## src/rtl/fc_mat_feeder_pkg.sv

```systemverilog
// Shared types and widths for the FC matrix feeder: AXIS width, lane count, FSM states.
// Default AXIS width applies when DDR_AXIS_DATA_WIDTH is not defined by the build.
`ifndef DDR_AXIS_DATA_WIDTH
`define DDR_AXIS_DATA_WIDTH 64
`endif

package fc_mat_feeder_pkg;

  localparam int FC_DATA_W = `DDR_AXIS_DATA_WIDTH;
  localparam int FC_N      = FC_DATA_W / 8;
  localparam int FC_MAT_W  = FC_N * 9;

  typedef enum logic [1:0] {
    FC_FEED_IDLE  = 2'd0,
    FC_FEED_RUN   = 2'd1,
    FC_FEED_DRAIN = 2'd2
  } fc_feed_state_e;

  // uint8 minus uint8 zero point; the 9-bit signed range -255..255 cannot overflow
  function automatic logic [8:0] fc_zp_diff(input logic [7:0] val, input logic [7:0] zp);
    return {1'b0, val} - {1'b0, zp};
  endfunction

endpackage

```

## src/rtl/fc_mat_feeder_if.sv

```systemverilog
// Bus bundle of the FC feeder: weight AXIS in, X buffer read port, PE array drive.
// master = feeder side, slave = surrounding datapath side.
interface fc_mat_feeder_if
  import fc_mat_feeder_pkg::*;
#(
  parameter int CNT_W = 16
) ();

  logic [FC_DATA_W-1:0] w_axis_tdata;
  logic                 w_axis_tvalid;
  logic                 w_axis_tready;

  logic                 xbuf_rd_en;
  logic [CNT_W-1:0]     xbuf_rd_addr;
  logic [7:0]           xbuf_rd_data;

  logic [8:0]           mat_x;
  logic [FC_MAT_W-1:0]  mat_w;
  logic                 mat_begin;
  logic                 mat_end;
  logic                 mat_end_last;

  modport master (
    input  w_axis_tdata, w_axis_tvalid, xbuf_rd_data,
    output w_axis_tready, xbuf_rd_en, xbuf_rd_addr,
    output mat_x, mat_w, mat_begin, mat_end, mat_end_last
  );

  modport slave (
    output w_axis_tdata, w_axis_tvalid, xbuf_rd_data,
    input  w_axis_tready, xbuf_rd_en, xbuf_rd_addr,
    input  mat_x, mat_w, mat_begin, mat_end, mat_end_last
  );

endinterface

```

## src/rtl/fc_zp_sub.sv

```systemverilog
// Registered uint8 minus zero point to 9-bit signed; a bubble slot (en low) yields 0.
module fc_zp_sub
  import fc_mat_feeder_pkg::*;
(
  input  logic       clk,
  input  logic       rstn,
  input  logic       en,
  input  logic [7:0] val,
  input  logic [7:0] zp,
  output logic [8:0] res
);

  always_ff @(posedge clk or negedge rstn) begin
    if (!rstn)   res <= '0;
    else if (en) res <= fc_zp_diff(val, zp);
    else         res <= '0;
  end

endmodule

```

## src/rtl/shift_reg.sv

```systemverilog
// Generic fixed-depth delay line with asynchronous active-low clear.
module shift_reg #(
  parameter int WIDTH = 8,
  parameter int DEPTH = 1
) (
  input  logic             clk,
  input  logic             rstn,
  input  logic [WIDTH-1:0] d,
  output logic [WIDTH-1:0] q
);

  logic [WIDTH-1:0] pipe [DEPTH];

  always_ff @(posedge clk or negedge rstn) begin
    if (!rstn) begin
      for (int i = 0; i < DEPTH; i++) pipe[i] <= '0;
    end else begin
      pipe[0] <= d;
      for (int i = 1; i < DEPTH; i++) pipe[i] <= pipe[i-1];
    end
  end

  assign q = pipe[DEPTH-1];

endmodule

```

## src/rtl/fc_mat_feeder.sv

```systemverilog
// FC PE-array front end: streams weight beats, pairs them with X buffer reads, removes zero points.
// Optional FC_FEEDER_STALL_CNT_EN adds stall_cnt / run_cnt performance counters.
//
// state         | meaning
// FC_FEED_IDLE  | waiting for start; config latched on accept
// FC_FEED_RUN   | tready high, one weight beat per handshake, k/g advance
// FC_FEED_DRAIN | last beat taken; wait for it to leave the pipe, then done
module fc_mat_feeder
  import fc_mat_feeder_pkg::*;
#(
  parameter int XBUF_RD_LAT = 2,
  parameter int CNT_W       = 16
) (
  input  logic             clk,
  input  logic             rstn,
  input  logic             start,
  input  logic [CNT_W-1:0] cfg_n_x,
  input  logic [CNT_W-1:0] cfg_n_grp,
  input  logic [7:0]       cfg_x_zp,
  input  logic [7:0]       cfg_w_zp,
  output logic             done,
  output logic             busy,
`ifdef FC_FEEDER_STALL_CNT_EN
  output logic [31:0]      stall_cnt,
  output logic [31:0]      run_cnt,
`endif
  fc_mat_feeder_if.master  bus
);

  localparam int               SH_W       = FC_DATA_W + 4;
  localparam logic [CNT_W-1:0] ONE        = CNT_W'(1);
  localparam logic [2:0]       DRAIN_LOAD = 3'(XBUF_RD_LAT - 1);

  fc_feed_state_e   state;
  logic [CNT_W-1:0] n_x_q;
  logic [CNT_W-1:0] n_grp_q;
  logic [CNT_W-1:0] k;
  logic [CNT_W-1:0] g;
  logic [7:0]       x_zp_q;
  logic [7:0]       w_zp_q;
  logic             tready_q;
  logic [2:0]       drain_cnt;

  logic             accept;
  logic             k_last;
  logic             g_last;

  assign accept = bus.w_axis_tvalid & tready_q;
  assign k_last = (k == n_x_q - ONE);
  assign g_last = (g == n_grp_q - ONE);

  assign bus.w_axis_tready = tready_q;
  assign bus.xbuf_rd_en    = accept;
  assign bus.xbuf_rd_addr  = k;

  always_ff @(posedge clk or negedge rstn) begin
    if (!rstn) begin
      state     <= FC_FEED_IDLE;
      n_x_q     <= '0;
      n_grp_q   <= '0;
      x_zp_q    <= '0;
      w_zp_q    <= '0;
      k         <= '0;
      g         <= '0;
      tready_q  <= 1'b0;
      drain_cnt <= '0;
      done      <= 1'b0;
      busy      <= 1'b0;
    end else begin
      done <= 1'b0;
      case (state)
        FC_FEED_IDLE: begin
          if (start) begin
            n_x_q   <= cfg_n_x;
            n_grp_q <= cfg_n_grp;
            x_zp_q  <= cfg_x_zp;
            w_zp_q  <= cfg_w_zp;
            k       <= '0;
            g       <= '0;
            if (cfg_n_x == '0 || cfg_n_grp == '0) begin
              done <= 1'b1;
            end else begin
              state    <= FC_FEED_RUN;
              tready_q <= 1'b1;
              busy     <= 1'b1;
            end
          end
        end
        FC_FEED_RUN: begin
          if (accept) begin
            if (k_last) begin
              k <= '0;
              if (g_last) begin
                state     <= FC_FEED_DRAIN;
                tready_q  <= 1'b0;
                drain_cnt <= DRAIN_LOAD;
              end else begin
                g <= g + ONE;
              end
            end else begin
              k <= k + ONE;
            end
          end
        end
        FC_FEED_DRAIN: begin
          // terminal count lands done on the same cycle the last beat reaches mat_*
          if (drain_cnt == '0) begin
            done  <= 1'b1;
            busy  <= 1'b0;
            state <= FC_FEED_IDLE;
          end else begin
            drain_cnt <= drain_cnt - 3'd1;
          end
        end
        default: state <= FC_FEED_IDLE;
      endcase
    end
  end

  logic [SH_W-1:0]      sh_d;
  logic [SH_W-1:0]      sh_q;
  logic                 dly_valid;
  logic                 dly_begin;
  logic                 dly_end;
  logic                 dly_last;
  logic [FC_DATA_W-1:0] dly_tdata;

  // flags are qualified by accept so a bubble slot can never carry a tag
  assign sh_d = {accept,
                 accept & (k == '0),
                 accept & k_last,
                 accept & k_last & g_last,
                 bus.w_axis_tdata};

  shift_reg #(
    .WIDTH (SH_W),
    .DEPTH (XBUF_RD_LAT)
  ) u_align (
    .clk  (clk),
    .rstn (rstn),
    .d    (sh_d),
    .q    (sh_q)
  );

  assign {dly_valid, dly_begin, dly_end, dly_last, dly_tdata} = sh_q;

  logic [8:0]          mat_x_q;
  logic [FC_MAT_W-1:0] mat_w_q;
  logic                begin_q;
  logic                end_q;
  logic                last_q;

  fc_zp_sub u_x_sub (
    .clk  (clk),
    .rstn (rstn),
    .en   (dly_valid),
    .val  (bus.xbuf_rd_data),
    .zp   (x_zp_q),
    .res  (mat_x_q)
  );

  for (genvar i = 0; i < FC_N; i++) begin : g_lane
    fc_zp_sub u_w_sub (
      .clk  (clk),
      .rstn (rstn),
      .en   (dly_valid),
      .val  (dly_tdata[8*i +: 8]),
      .zp   (w_zp_q),
      .res  (mat_w_q[9*i +: 9])
    );
  end

  always_ff @(posedge clk or negedge rstn) begin
    if (!rstn) begin
      begin_q <= 1'b0;
      end_q   <= 1'b0;
      last_q  <= 1'b0;
    end else begin
      begin_q <= dly_begin;
      end_q   <= dly_end;
      last_q  <= dly_last;
    end
  end

  assign bus.mat_x        = mat_x_q;
  assign bus.mat_w        = mat_w_q;
  assign bus.mat_begin    = begin_q;
  assign bus.mat_end      = end_q;
  assign bus.mat_end_last = last_q;

`ifdef FC_FEEDER_STALL_CNT_EN
  always_ff @(posedge clk or negedge rstn) begin
    if (!rstn) begin
      stall_cnt <= '0;
      run_cnt   <= '0;
    end else if (state == FC_FEED_IDLE) begin
      if (start) begin
        stall_cnt <= '0;
        run_cnt   <= '0;
      end
    end else begin
      run_cnt <= run_cnt + 32'd1;
      if (state == FC_FEED_RUN && !bus.w_axis_tvalid) stall_cnt <= stall_cnt + 32'd1;
    end
  end
`endif

endmodule

```

## src/flat_wrapper.sv

```systemverilog
// flat-port wrapper written by rule: the top's interface ports become plain ports
module fc_mat_feeder_flat import fc_mat_feeder_pkg::*;
#(
  parameter int XBUF_RD_LAT = 2,
  parameter int CNT_W       = 16
)
  (clk, rstn, start, cfg_n_x, cfg_n_grp, cfg_x_zp, cfg_w_zp, done, busy, bus_w_axis_tdata, bus_w_axis_tvalid, bus_xbuf_rd_data, bus_w_axis_tready, bus_xbuf_rd_en, bus_xbuf_rd_addr, bus_mat_x, bus_mat_w, bus_mat_begin, bus_mat_end, bus_mat_end_last);
  fc_mat_feeder_if #(.CNT_W(CNT_W)) bus_i ();
  input  logic clk;
  input  logic rstn;
  input  logic start;
  input  logic [CNT_W-1:0] cfg_n_x;
  input  logic [CNT_W-1:0] cfg_n_grp;
  input  logic [7:0] cfg_x_zp;
  input  logic [7:0] cfg_w_zp;
  output logic done;
  output logic busy;
  input wire logic [$bits(bus_i.w_axis_tdata)-1:0] bus_w_axis_tdata;
  input wire logic [$bits(bus_i.w_axis_tvalid)-1:0] bus_w_axis_tvalid;
  input wire logic [$bits(bus_i.xbuf_rd_data)-1:0] bus_xbuf_rd_data;
  output wire logic [$bits(bus_i.w_axis_tready)-1:0] bus_w_axis_tready;
  output wire logic [$bits(bus_i.xbuf_rd_en)-1:0] bus_xbuf_rd_en;
  output wire logic [$bits(bus_i.xbuf_rd_addr)-1:0] bus_xbuf_rd_addr;
  output wire logic [$bits(bus_i.mat_x)-1:0] bus_mat_x;
  output wire logic [$bits(bus_i.mat_w)-1:0] bus_mat_w;
  output wire logic [$bits(bus_i.mat_begin)-1:0] bus_mat_begin;
  output wire logic [$bits(bus_i.mat_end)-1:0] bus_mat_end;
  output wire logic [$bits(bus_i.mat_end_last)-1:0] bus_mat_end_last;
  assign bus_i.w_axis_tdata = bus_w_axis_tdata;
  assign bus_i.w_axis_tvalid = bus_w_axis_tvalid;
  assign bus_i.xbuf_rd_data = bus_xbuf_rd_data;
  assign bus_w_axis_tready = bus_i.w_axis_tready;
  assign bus_xbuf_rd_en = bus_i.xbuf_rd_en;
  assign bus_xbuf_rd_addr = bus_i.xbuf_rd_addr;
  assign bus_mat_x = bus_i.mat_x;
  assign bus_mat_w = bus_i.mat_w;
  assign bus_mat_begin = bus_i.mat_begin;
  assign bus_mat_end = bus_i.mat_end;
  assign bus_mat_end_last = bus_i.mat_end_last;
  fc_mat_feeder #(.XBUF_RD_LAT(XBUF_RD_LAT), .CNT_W(CNT_W)) u_core (.clk(clk), .rstn(rstn), .start(start), .cfg_n_x(cfg_n_x), .cfg_n_grp(cfg_n_grp), .cfg_x_zp(cfg_x_zp), .cfg_w_zp(cfg_w_zp), .done(done), .busy(busy), .bus(bus_i));
endmodule
```

## config.mk

```make
export PLATFORM = ihp-sg13g2
export DESIGN_NAME = fc_mat_feeder_flat
export DESIGN_NICKNAME = d
export VERILOG_FILES = /design/src/rtl/fc_mat_feeder_pkg.sv /design/src/rtl/fc_mat_feeder_if.sv /design/src/rtl/fc_zp_sub.sv /design/src/rtl/shift_reg.sv /design/src/rtl/fc_mat_feeder.sv /design/src/flat_wrapper.sv
export SDC_FILE = /design/constraint.sdc
export NUM_CORES = 1
export LEC_CHECK = 0
export BUFFER_PORTS_ARGS = -buffer_cell sg13g2_buf_1
export CAP_MARGIN = 20
export CORE_UTILIZATION = 35
export CTS_CLUSTER_DIAMETER = 80
export DETAILED_ROUTE_END_ITERATION = 6
export PLACE_DENSITY = 0.52
export SYNTH_ARGS = -nofsm -noshare
export SYNTH_HDL_FRONTEND = slang
export SYNTH_SLANG_ARGS = --single-unit
```

## constraint.sdc

```tcl
create_clock -name clk -period 2.2 [get_ports clk]
set_clock_uncertainty 0.15 [all_clocks]
set_input_delay 0.22 -clock clk [delete_from_list [all_inputs] [get_ports clk]]
set_output_delay 0.22 -clock clk [all_outputs]
set_load 0.05 [all_outputs]
```

==> results.ini <==
[setup_path]
startpoint=u_core.n_grp_q[1]$_DFFE_PN0P_
crit_fanout=7
cp.arrival_ps=2080
timing.rr.start=u_core.n_grp_q[1]$_DFFE_PN0P_
critPathCaptureType=flip-flop
critPathRequiredTime_ps=2260
worstSetupPathType=flip-flop to flip-flop
startpoint_type=flip-flop

[detailed_routing]
drtIter0Drc=473
avgRoutedWirePerCell_um=29.1
via_per_inst=5.91
vias=11000
drc=0
firstDrtPassIters=4
drt_wl_total_mm=54.4
ant_nets=0

[die]
die-area_um2=95600
initial_core_util_pct=35.3
die_x_um=309
n_tap_cell=0
rows=72
core-area_um2=74500
io_pins=228
die_h_um=309

[clocking]
cts_tree=built
cts.sinks=308
clkSlewWorstSetupHoldPaths_ps=30
h-tree-depth=3
clock_latency_ps=330
cts_buffers=51
clockRootBuffer=buf_8
cts_buffer_depth=3

[logic_synthesis]
synth_cell_types=37
synth.most_common_cell=dfrbpq_1
synth.avg_cell_area_um2=18.8
synthTopCellsByArea=dfrbpq_1, xnor2_1, mux2_1
yosysWarnings=1
synth_nets=1520
synth_cells=1396
synth_area_um2=26300
ys_ff_latch=308
ys.flop_type=dfrbpq_1
synthTopCellsByCount=dfrbpq_1, nor2_1, xnor2_1
synth.top_cell.area_share_pct=57.3
synth-seq-area-share_pct=57.3
post-synth-top-area-cell=dfrbpq_1

[placement]
dp.final_hpwl_mm=42.8
postPlaceCellArea_um2=28300
portBuffers=227
gp_congestion=0.524
dp_worst_setup_slack_ps=57.1

[global_route]
grt_pass1_wl_mm=82.4
overflow=0
track_usage_pct=7.42
use_metal4_pct=0.0979
grt_busiest_layer=Metal2
metal2_usage_pct=18.7
grt_pass1_vias=11400
metal3_usage_pct=11.6
antenna_found_initial=0
grt_start_max_net_pins=9

[layout]
layout-drive-gt1-share_pct=5.08
nets=1982
syn_to_final_growth_pct=24.8
multi_input_area_um2=10200
fillers=4363
stdcell_area_um2=32800
num_antenna_cells=0
regArea_um2=15100

[sta]
rsz0062_at_grt=false
finalSetupViolations=0
finalHoldViolations=0
min_period_over_period_pct=92.1
clock.fmax_ghz=0.494
drv_fanout=0
setup_ws_ps=174
drv_slew=0
finalSetupTns_ps=0
worst_hold_slack_ps=35.1
period_needed_ps=2030
slew_headroom_pct=84.5
worstMarginPinSlew_ps=388

[power]
p_clk_share_pct=28.6
p_total_uw=19000
p_seq_share_pct=48.8
powerDensity_nw_per_um2=577
ir_worst_vdd_mv=8.68
switching_share_pct=25.3
leakage_uw=2.83
internal_power_uw=14100
power_frac_comb_pct=22.6
netSwitchingPower_uw=4810

[outcome]
outcome=completed

[worst_hold_path]
worstHoldStart=u_core.u_align.pipe[83]$_DFF_PN0_
holdCritPathClass=flip-flop to flip-flop

[flow_run]
drv_cap=0

[metrics by stage]
step                      utilization (%)  instances
after floorplan                         -       1396
after global placement               38.0       1684
after detailed placement             38.0       1684
after CTS                            44.0       1863
after global routing                 44.1       1869
final                                44.1       1869
[state kept, by name, indices dropped and copies added (netlist names)]
register	count
u_core.bus.mat_begin	1
u_core.bus.mat_end	1
u_core.bus.mat_end_last	1
u_core.bus.w_axis_tready	1
u_core.bus.xbuf_rd_addr	16
u_core.busy	1
u_core.done	1
u_core.drain_cnt	3
u_core.g	16
u_core.g_lane.u_w_sub.res	72
u_core.n_grp_q	16
u_core.n_x_q	16
u_core.state	2
u_core.u_align.pipe	68
u_core.u_align.q	68
u_core.u_x_sub.res	9
u_core.w_zp_q	8
u_core.x_zp_q	8
[layer usage]
layer,up-vias,routed length [um]
Metal1,5943,-
Metal2,4950,30400
Metal3,154,23200
Metal4,0,809
Metal5,-,0
[logic make-up after synthesis]
family                    after synthesis  synth area share, %
and+or+nand+nor                       556                 19.2
buffers and inverters                 131                 3.84
xor gates and xnor gates              124                 6.84
muxes                                  65                 4.50
AOI/OAI and AO/OA                     212                 8.31
DFF                                   308                 57.3
[power groups by stage]
stage          combinational (uW)  sequential [uW]  clock [uW]
2_1_floorplan                2340            10000           0
3_3_place_gp                 4150             9320           0
3_5_place_dp                 4200             9330           0
4_1_cts                      4340             9270        5490
5_1_grt                      4700             9360        5690
6_report                     4280             9260        5420
[cells in the final DEF, fill, tap and decap left out, types with 2 or more instances in the layout]
cell and n:
or4_1 3, and2_1 27, mux2_2 2, a21oi_1 68
buf_2 12, nand2_1 43, buf_16 51, nor2_1 141
buf_8 12, a221oi_1 24, o21ai_1 80, xnor2_1 96
nand3b_1 7, mux2_1 63, or2_1 23, nor4_1 32
or3_1 5, dfrbpq_1 308, nor2b_1 60, buf_1 369
xor2_1 28, nand3_1 42, dlygate4sd3_1 115, inv_1 43
and3_1 22, nand2b_1 88, and4_1 7, a22oi_1 12
nor4_2 6, a21oi_2 5, nor3_1 25, nand4_1 21
a21o_1 22
[layout make-up]
type,instances,area share (%)
Clock inverter,3,0.0718
Sequential cell,308,45.9
Timing Repair Buffer,498,14.3
Clock buffer,61,7.76
Multi-Input combinational cell,957,31.2
Inverter,42,0.696
[critical path, stage by stage, from the launching register on]
cell and delay [ps]:
dfrbpq_1 230, nor4_2 250, and3_1 240, mux2_1 190, a221oi_1 180, a21oi_2 90, and3_1 200, buf_1 150
o21ai_1 150, a21oi_2 70
[path summary, 6_finish.rpt]
kind,end,cells past startpoint,slack (ps)
min,u_core.u_align.q[15]$_DFF_PN0_,0,40
max reg2reg,u_core.g[9]$_DFFE_PN0P_,9,170
max in group asynchronous,u_core.u_align.pipe[107]$_DFF_PN0_,4,1240
min reg2reg,u_core.u_align.q[15]$_DFF_PN0_,0,40
min in group asynchronous,u_core.n_grp_q[9]$_DFFE_PN0P_,3,140
max,u_core.g[9]$_DFFE_PN0P_,9,170
[timing repair]
| item | 4_1_cts | 5_1_grt |
|---|---|---|
| hold endpoints to repair | 116 | 0 |
| setup buffers | 0 | 6 |
| endpoints found under the setup margin | 0 | 17 |
| gates resized for setup | 0 | 4 |
| hold buffers | 115 | 0 |
No activity file was read; power rests on OpenSTA's default activity.
